===== src/rtl/alu_pkg.sv =====
// Shared opcode, enable and width definitions for the ALU logic-slice controller.
`timescale 1ns/1ps
package alu_pkg;

  localparam int OP_W = 3;

  typedef enum logic [OP_W-1:0] {
    OP_XOR = 3'd0,
    OP_OR  = 3'd1,
    OP_AND = 3'd2,
    OP_NOT = 3'd3
  } alu_op_e;

  typedef struct packed {
    logic en_not;
    logic en_and;
    logic en_or;
    logic en_xor;
  } alu_en_t;

endpackage


===== src/rtl/alu_op_decode.sv =====
// Pure combinational opcode-to-enable decode; opcodes outside 0-3 flag illegal with no enable.
`timescale 1ns/1ps
module alu_op_decode
  import alu_pkg::*;
(
  input  logic [OP_W-1:0] op,
  output alu_en_t         en,
  output logic            illegal
);

  always_comb begin
    en      = '0;
    illegal = 1'b0;
    case (op)
      OP_XOR:  en.en_xor = 1'b1;
      OP_OR:   en.en_or  = 1'b1;
      OP_AND:  en.en_and = 1'b1;
      OP_NOT:  en.en_not = 1'b1;
      default: illegal   = 1'b1;
    endcase
  end

endmodule


===== src/rtl/alu_logic_ctrl.sv =====
// Decode-at-accept FIFO between the issue stage and the logic slice.
// Optional macro ALU_LOGIC_CTRL_ERRCNT_EN adds a saturating err_count of accepted illegal opcodes.
`timescale 1ns/1ps
module alu_logic_ctrl
  import alu_pkg::*;
#(
  parameter int N     = 8,
  parameter int DEPTH = 2
) (
  input  logic            clk,
  input  logic            rst,
  input  logic            in_valid,
  output logic            in_ready,
  input  logic [OP_W-1:0] in_op,
  input  logic [N-1:0]    in_a,
  input  logic [N-1:0]    in_b,
  output logic            out_valid,
  input  logic            out_ready,
  output logic [N-1:0]    out_a,
  output logic [N-1:0]    out_b,
  output logic            enable_xor,
  output logic            enable_or,
  output logic            enable_and,
  output logic            enable_not,
  output logic            out_illegal
`ifdef ALU_LOGIC_CTRL_ERRCNT_EN
  ,
  output logic [7:0]      err_count
`endif
);

  localparam int PTR_W = $clog2(DEPTH);
  localparam int CNT_W = $clog2(DEPTH) + 1;

  typedef struct packed {
    alu_en_t     en;
    logic        illegal;
    logic [N-1:0] a;
    logic [N-1:0] b;
  } entry_t;

  entry_t             mem [DEPTH];
  entry_t             wr_entry;
  entry_t             rd_entry;
  logic [PTR_W-1:0]   wr_ptr_reg;
  logic [PTR_W-1:0]   rd_ptr_reg;
  logic [CNT_W-1:0]   count_reg;
  alu_en_t            dec_en;
  logic               dec_illegal;
  logic               push;
  logic               pop;

  function automatic logic [PTR_W-1:0] ptr_inc(input logic [PTR_W-1:0] p);
    return (p == PTR_W'(DEPTH - 1)) ? '0 : p + 1'b1;
  endfunction

  alu_op_decode u_decode (
    .op      (in_op),
    .en      (dec_en),
    .illegal (dec_illegal)
  );

  // Handshake flags depend only on registered count, never on out_ready.
  assign in_ready  = (count_reg != CNT_W'(DEPTH));
  assign out_valid = (count_reg != '0);
  assign push      = in_valid && in_ready;
  assign pop       = out_valid && out_ready;

  assign wr_entry = '{en: dec_en, illegal: dec_illegal, a: in_a, b: in_b};

  // Storage carries no reset; stale entries are hidden by count and the output gating.
  generate
    for (genvar gi = 0; gi < DEPTH; gi++) begin : g_entry
      always_ff @(posedge clk) begin
        if (push && wr_ptr_reg == PTR_W'(gi)) begin
          mem[gi] <= wr_entry;
        end
      end
    end
  endgenerate

  always_ff @(posedge clk or posedge rst) begin
    if (rst) begin
      wr_ptr_reg <= '0;
      rd_ptr_reg <= '0;
      count_reg  <= '0;
    end else begin
      if (push) wr_ptr_reg <= ptr_inc(wr_ptr_reg);
      if (pop)  rd_ptr_reg <= ptr_inc(rd_ptr_reg);
      case ({push, pop})
        2'b10:   count_reg <= count_reg + 1'b1;
        2'b01:   count_reg <= count_reg - 1'b1;
        default: count_reg <= count_reg;
      endcase
    end
  end

  assign rd_entry = mem[rd_ptr_reg];

  always_comb begin
    out_a       = '0;
    out_b       = '0;
    enable_xor  = 1'b0;
    enable_or   = 1'b0;
    enable_and  = 1'b0;
    enable_not  = 1'b0;
    out_illegal = 1'b0;
    if (out_valid) begin
      out_a       = rd_entry.a;
      out_b       = rd_entry.b;
      enable_xor  = rd_entry.en.en_xor;
      enable_or   = rd_entry.en.en_or;
      enable_and  = rd_entry.en.en_and;
      enable_not  = rd_entry.en.en_not;
      out_illegal = rd_entry.illegal;
    end
  end

`ifdef ALU_LOGIC_CTRL_ERRCNT_EN
  logic [7:0] err_count_reg;

  always_ff @(posedge clk or posedge rst) begin
    if (rst) begin
      err_count_reg <= '0;
    end else if (push && dec_illegal && err_count_reg != 8'hFF) begin
      err_count_reg <= err_count_reg + 8'd1;
    end
  end

  assign err_count = err_count_reg;
`endif

endmodule


===== config.mk =====
export PLATFORM = asap7
export DESIGN_NAME = alu_logic_ctrl
export DESIGN_NICKNAME = d
export VERILOG_FILES = /design/src/rtl/alu_pkg.sv /design/src/rtl/alu_op_decode.sv /design/src/rtl/alu_logic_ctrl.sv
export SDC_FILE = /design/constraint.sdc
export NUM_CORES = 1
export LEC_CHECK = 0
export BUFFER_PORTS_ARGS = -buffer_cell BUFx2_ASAP7_75t_R
export CORE_MARGIN = 1
export CORE_UTILIZATION = 50
export CORNER = BC
export CTS_CLUSTER_SIZE = 10
export DETAILED_ROUTE_END_ITERATION = 6
export PLACE_DENSITY = 0.74
export SYNTH_ARGS = -nofsm -noshare
export SYNTH_HDL_FRONTEND = slang
export SYNTH_SLANG_ARGS = --single-unit

===== constraint.sdc =====
# times in ps, capacitances in fF
create_clock -name clk -period 235 [get_ports clk]
set_clock_uncertainty 5 [all_clocks]
set_input_delay 47 -clock clk [delete_from_list [all_inputs] [get_ports clk]]
set_output_delay 47 -clock clk [all_outputs]
set_load 5 [all_outputs]

==> impl_results.md, run 1 <==
* Largest family of logic cells by synthesized area: compound AO/OA/AOI/OAI gates
* Row Count at 29
* DP Worst Slack at 47.2 ps
* Xor and xnor area share after synthesis at 0.0101
* Dominant synthesized flop cell: DFFHQNx1
* Final period util at 0.966
* Post-route DRC at 0
* FF/Latch Area at 13.8 um^2
* Yosys Warn Count at 1
* Clock latency on the worst-skew pair at 40 ps
* Antenna Cells at 0
* CTS tree: built
* Cell variety after synth at 19
* CP Buf/Inv Count at 2
* Gr usage total at 0.0603
* Cell family with most CP delay: flip-flops
* Synthesized area per cell at 0.132 um^2
* Total gr overflow at 0
* Slew Viols, Final at 0
* Largest register FFs at 42
* Top cell type by total area after synthesis: DFFHQNx1
* Ys async rst share at 0.0870
* Antenna Violating Nets Remaining at 0
* Die W at 9.98 um
* Die Ht at 9.98 um
* Worst VDD drop at 8.17 mV
* Ratio of cells with drive above 1 in the final layout at 0.445
* Final setup viols at 0
* Clk slew on worst S/H paths at 30 ps
* Startpoint class of the critical path: flop
* Synthesis-to-finish area growth at 14.0%
* DR vias/cell at 5.78
* Static leakage at 0.0205 uW
* Outcome: completed
* Port-buffer cells at 45
* Sequential fraction of the synthesis area at 0.432
* Final hold vios at 0
* I/O pins at 46
* Fmax at 4400 MHz
* Crit end category: output port
* Yosys top cell area share at 0.385
* Placer Congestion at 0.524
* Root Buffer: BUFx2
* Least-Margin Pin Slew at 60.8 ps
* CP arrival at 175 ps
* Area contributors post-synth: DFFHQNx1 38%, AO21x2 12%, NOR2x1 12%, OA211x2 8.4%, NAND2x1 6.6%
* Longest Clk Path Bufs at 2
* Rel. slew slack at 0.810
* CP max FO at 24
* Vias in the first global route at 1,905
* H-tree levels at 2
* Inserted Clock Buffers at 5
* R2R cell count at 6
* Post-Route WL at 469 um
* Slowest stage cell, crit path: DFFASRHQNx1
* Critical-path cell list: BUFx6f, NAND2x1, OA211x2, BUFx2
* Average wire per standard cell at 1.35 um
* Yosys reg bits at 46
* Detailed-route via count at 2,010
* Die area at 99.6 um^2
* RSZ-0062 raised after global routing: false
* # fillers at 353
* Critical Path Stages at 4
* Period minus WS final at 227 ps
* Hold Crit Class: input pin to asynchronous set/reset pin
* Core box area at 62.2 um^2
* Hold_ws at 10.3 ps
* Initial Util at 0.512
* Crit Path Class: flop to output port
* Adder-Cell Fraction of Synth Area at 0
* Synth Instances at 242
* Total clock sinks at 46
* Drt pass-1 iters at 4
* Post-DP HPWL at 335 um
* Drt first-iter violations at 29
* Final TNS setup at 0 ps
* Final Power at 1670 uW
* Mapped cell area at 31.8 um^2
* Post-synthesis compound-gate area fraction at 0.232
* Max Cap Viol at 0
* Power Dens Cells at 46,100 nW/um^2
* Largest net degree at the start of global routing at 39
* Final setup margin at 7.97 ps
* Nets at 312
* Slowest stage delay, CP at 52 ps
* Area occupied by multi-input gates at 14.3 um^2
* Global-route wire length before repair at 779 um
* Simple-gate portion of the synthesized area at 0.206
* Worst path required time at 183 ps
==> area by class of cell <==
type,count,area share
multi-input cells,147,0.393
flip-flops and latches,46,0.379
repair buffers,54,0.118
well taps,58,0.0466
inverters,31,0.0382
clock buffers,8,0.0197
tie cells,4,0.00482
==> cell usage after synthesis (all sizes together), types with 2 or more instances <==
master / n
AND3: 4
NOR2: 42
DFFASRHQN: 4
OR3: 2
XNOR2: 2
DFFHQN: 42
AND2: 3
INV: 31
BUF: 17
NAND2: 24
AO21: 46
OA211: 23
==> where the power goes <==
group          internal, uW  total, uW  switching [uW]  leakage (uW)
sequential              545        652             107       0.00706
clock                  59.5        153            93.1      0.000478
combinational           434        869             436        0.0130
==> through the flow <==
| step | area, um^2 | std cells | util |
|---|---|---|---|
| 2_1_floorplan | 32.0 | 245 | - |
| 3_3_place_gp | 35.3 | 338 | 0.568 |
| 3_5_place_dp | 35.3 | 338 | 0.568 |
| 4_1_cts | 36.2 | 348 | 0.582 |
| 5_1_grt | 36.3 | 348 | 0.584 |
| 6_report | 36.3 | 348 | 0.584 |
==> final timing paths <==
kind                         startpoint            to  slack (ps)
max in group asynchronous           rst    rd_ptr_reg         201
max                          rd_ptr_reg   out_illegal           8
min reg2reg                  mem[1][12]    mem[1][12]          46
min                                 rst  count_reg[1]          10
min in group clk                in_b[1]     mem[0][1]          14
max reg2reg                count_reg[0]     mem[1][9]          51
==> layout by cell type, fill, tap and decap left out <==
cell,netlist,routed
NOR2x1,42,42
DFFASRHQNx1,4,4
AO32x1,1,1
TIEHIx1,1,4
NAND2x1,24,24
AO21x2,38,38
INVx3,1,1
BUFx4f,2,3
INVx1,30,30
AND2x2,3,3
OA211x2,23,23
AND3x1,4,4
BUFx6f,4,4
DFFHQNx1,42,42
XNOR2x2,2,2
OR3x1,2,2
AO21x1,8,8
BUFx3,0,4
BUFx2,7,51
==> layer usage <==
layer  share of wire  vias up  wire length (um)  track usage
M2              0.41     1020               193        0.128
M7                 0        -                 0            0
M5             0.064        0                30       0.0330
M1                 -      867                 -            -
M6                 0        0                 0            0
M3              0.44       91               205        0.113
M4             0.083       32                39       0.0226
==> what timing repair did <==
| item | in CTS | in global routing |
|---|---|---|
| resized for setup | 0 | 6 |
| endpoints found under the setup margin | 14 | 15 |
| hold buffers | 1 | 0 |
| setup buffers | 1 | 0 |
| endpoints found under the hold margin | 4 | 0 |
==> logic make-up (layout without fill, tap and decap cells) <==
family | Yosys count | after routing
AOI/OAI and AO/OA | 70 | 70
other | 1 | 4
buffers and inverters | 48 | 93
DFF | 46 | 46
xor gates and xnor gates | 2 | 2
and+or+nand+nor | 75 | 75
==> worst reg2reg max path: stages (launching register included) <==
cell and delay, ps:
DFFASRHQNx1 49, BUFx3 20, INVx3 7, OA211x2 30, BUFx6f 24, NOR2x1 26, AO21x2 14
No activity file was read; power rests on OpenSTA's default activity.
==> run 2: changes to the inputs <==
--- a/config.mk
+++ b/config.mk
@@ -5,13 +5,14 @@
 export SDC_FILE = /design/constraint.sdc
 export NUM_CORES = 1
 export LEC_CHECK = 0
+export ABC_AREA = 1
 export BUFFER_PORTS_ARGS = -buffer_cell BUFx2_ASAP7_75t_R
-export CORE_MARGIN = 1
+export CORE_MARGIN = 0.5
 export CORE_UTILIZATION = 50
 export CORNER = BC
 export CTS_CLUSTER_SIZE = 10
 export DETAILED_ROUTE_END_ITERATION = 6
-export PLACE_DENSITY = 0.74
+export PLACE_DENSITY = 0.73
 export SYNTH_ARGS = -nofsm -noshare
 export SYNTH_HDL_FRONTEND = slang
 export SYNTH_SLANG_ARGS = --single-unit
==> run 2 against run 1 <==
Effect of this change:
- utilization grew 0.39 points
- sequential power shrank 5.4%
- global-route usage grew 2.2 points
- non-clock buffer count grew 9
- largest cell class unchanged
- largest power group unchanged
- highest routed layer unchanged
==> impl_results.md, run 2 <==
* Finished Cell Area at 41.2 um^2 (was 36.3 um^2)
* Cell variety after synth at 16 (was 19)
* Total gr overflow at 0 (unchanged)
* Top post-synthesis cells by count: 86 x OAI21x1, 65 x INVx1, 42 x DFFHQNx1 (was 42 x DFFHQNx1, 42 x NOR2x1, 38 x AO21x2)
* Worst R2R Setup Slack at 55 ps (was 51 ps)
* Final TNS setup at 0 ps (unchanged)
* Startpoint class of the critical path: flop (unchanged)
* Hold_ws at 7.16 ps (was 10.3 ps)
* Post-route DRC at 0 (unchanged)
* Slowest stage cell, crit path: DFFASRHQNx1 (unchanged)
* Drt pass-1 iters at 2 (was 4)
* Slew Viols, Final at 0 (unchanged)
* Clock latency on the worst-skew pair at 42 ps (was 40 ps)
* H-tree levels at 2 (unchanged)
* Largest register FFs at 42 (unchanged)
* Final period util at 0.973 (was 0.966)
* Sequential fraction of the synthesis area at 0.387 (was 0.432)
* CP most frequent cell: BUFx6f
* Yosys top cell area share at 0.344 (was 0.385)
* Gr usage total at 0.0823 (was 0.0603)
* DP Worst Slack at 43.4 ps (was 47.2 ps)
* Outcome: completed (unchanged)
* Yosys Warn Count at 1 (unchanged)
* Count leader, synth: OAI21x1
* CP arrival at 177 ps (was 175 ps)
* Global-route wire length before repair at 933 um (was 779 um)
* Vias in the first global route at 2,212 (was 1,905)
* Final setup viols at 0 (unchanged)
* Longest Clk Path Bufs at 2 (unchanged)
* Max Cap Viol at 0 (unchanged)
* Clk slew on worst S/H paths at 34 ps (was 30 ps)
* Synthesis-to-finish area growth at 15.6% (was 14.0%)
* Nets at 358 (was 312)
* Row Count at 31 (was 29)
* Dominant synthesized flop cell: DFFHQNx1 (unchanged)
* Synthesized area per cell at 0.126 um^2 (was 0.132 um^2)
* CTS tree: built (unchanged)
* Placer Congestion at 0.513 (was 0.524)
* Synth Instances at 283 (was 242)
* Core box area at 70.1 um^2 (was 62.2 um^2)
* Crit Path Class: flop to output port (unchanged)
* CP max FO at 9 (was 24)
* Least-Margin Pin Slew at 88.0 ps (was 60.8 ps)
* # fillers at 403 (was 353)
* Largest net degree at the start of global routing at 44 (was 39)
* Worst VDD drop at 9.65 mV (was 8.17 mV)
* Critical-path cell list: BUFx6f, BUFx6f, NAND2x1, OA211x2, BUFx2 (was BUFx6f, NAND2x1, OA211x2, BUFx2)
* Detailed-route via count at 2,394 (was 2,010)
* Rel. slew slack at 0.725 (was 0.810)
* Average wire per standard cell at 1.45 um (was 1.35 um)
* Power Dens Cells at 48,200 nW/um^2 (was 46,100 nW/um^2)
* Slowest stage delay, CP at 46 ps (was 52 ps)
* Crit end category: output port (unchanged)
* Antenna Violating Nets Remaining at 0 (unchanged)
* Inserted Clock Buffers at 5 (unchanged)
* Post-Route WL at 578 um (was 469 um)
* CP Buf/Inv Count at 3 (was 2)
* Top cell type by total area after synthesis: DFFHQNx1 (unchanged)
* Worst path required time at 183 ps (about the same)
* Area contributors post-synth: DFFHQNx1 34%, OAI21x1 28%, INVx1 8.0%, NAND2x1 7.4%, OA211x2 6.9% (was DFFHQNx1 38%, AO21x2 12%, NOR2x1 12%, OA211x2 8.4%, NAND2x1 6.6%)
* Final setup margin at 6.28 ps (was 7.97 ps)
* Yosys reg bits at 46 (unchanged)
* Ys async rst share at 0.0870 (unchanged)
* Die area at 89.1 um^2 (was 99.6 um^2)
* Die W at 9.44 um (was 9.98 um)
* Port-buffer cells at 45 (unchanged)
* Commonest non-fill, non-tap cell in the layout: OAI21x1 (was BUFx2)
* Total clock sinks at 46 (unchanged)
* Mapped cell area at 35.6 um^2 (was 31.8 um^2)
* Commonest cells after routing, fill and taps aside: 86 x OAI21x1, 65 x INVx1, 52 x BUFx2 (was 51 x BUFx2, 42 x NOR2x1, 42 x DFFHQNx1)
* Post-DP HPWL at 393 um (was 335 um)
* Static leakage at 0.0218 uW (was 0.0205 uW)
* Fmax at 4370 MHz (was 4400 MHz)
* Die Ht at 9.44 um (was 9.98 um)
* Hold Crit Class: input pin to asynchronous set/reset pin (unchanged)
* Cell family with most CP delay: buffers and inverters (was flip-flops)
* Post-DP Area at 39.5 um^2 (was 35.3 um^2)
* Ratio of cells with drive above 1 in the final layout at 0.292 (was 0.445)
* Antenna Cells at 0 (unchanged)
* Period minus WS final at 229 ps (was 227 ps)
* Drt first-iter violations at 25 (was 29)
* Final hold vios at 0 (unchanged)
* Initial Util at 0.508 (was 0.512)
* Root Buffer: BUFx2 (unchanged)
* I/O pins at 46 (unchanged)
* DR vias/cell at 6.02 (was 5.78)
* Final Power at 1980 uW (was 1670 uW)
-- run 2: final timing paths --
| kind | to | cells after the start | start |
|---|---|---|---|
| min in group clk | mem[0][10] | 3 | in_a[2] |
| setup reg to reg | mem[0][20] | 6 | count_reg[0] |
| setup / recovery | out_b[5] | 5 | rd_ptr_reg |
| hold reg to reg | mem[1][3] | 3 | mem[1][3] |
| hold / removal | count_reg[0] | 3 | rst |
| max in group asynchronous | rd_ptr_reg | 3 | rst |
-- run 2: power breakdown --
part | leakage, uW | internal (uW) | switching, uW
Sequential | 0.00709 | 547 | 69.7
Combinational | 0.0141 | 460 | 729
Clock | 0.000663 | 79.9 | 96.8
-- run 2: repair_timing --
action / CTS / global route
setup buffers: 1 / 1
cloned: 0 / 3
gates resized for setup: 1 / 11
endpoints found under the setup margin: 21 / 21
hold buffers: 1 / 0
pin swaps: 0 / 0
hold endpoints to repair: 4 / 0
-- run 2: metrics by stage --
stage	cells	util
global placement	384	0.563
finish	398	0.588
floorplan	286	-
detailed placement	384	0.563
CTS	394	0.578
global route	398	0.588
-- run 2: tightest hold or removal path: stages --
cell and delay, ps:
BUFx2 10, BUFx2 12, INVx1 13
-- run 2: kinds of logic after synthesis --
kind of cell	after synthesis	synth area share
flip-flops	46	0.387
buffers and inverters	88	0.154
AND/OR/NAND/NOR	37	0.0913
XOR/XNOR	3	0.0135
AO/OA/AOI/OAI	108	0.354
other	1	0.00123
-- run 2: metal layers --
metal	GRT usage	vias up	wire, um
M1	-	995	-
M2	0.179	1265	214
M3	0.174	110	301
M4	0.0269	24	51
M5	0.0183	0	11
M6	0	0	0
M7	0	-	0
-- run 2: cell type report --
cell class	instances	area, um^2	share of cell area
timing repair buffer	63	5.23	0.127
clock buffer	7	0.773	0.0188
tie	4	0.175	0.00425
multi-input combinational	148	16.3	0.397
clock inverter	1	0.0875	0.00213
sequential	46	13.8	0.334
tap	62	1.81	0.0439
inverter	67	2.99	0.0726
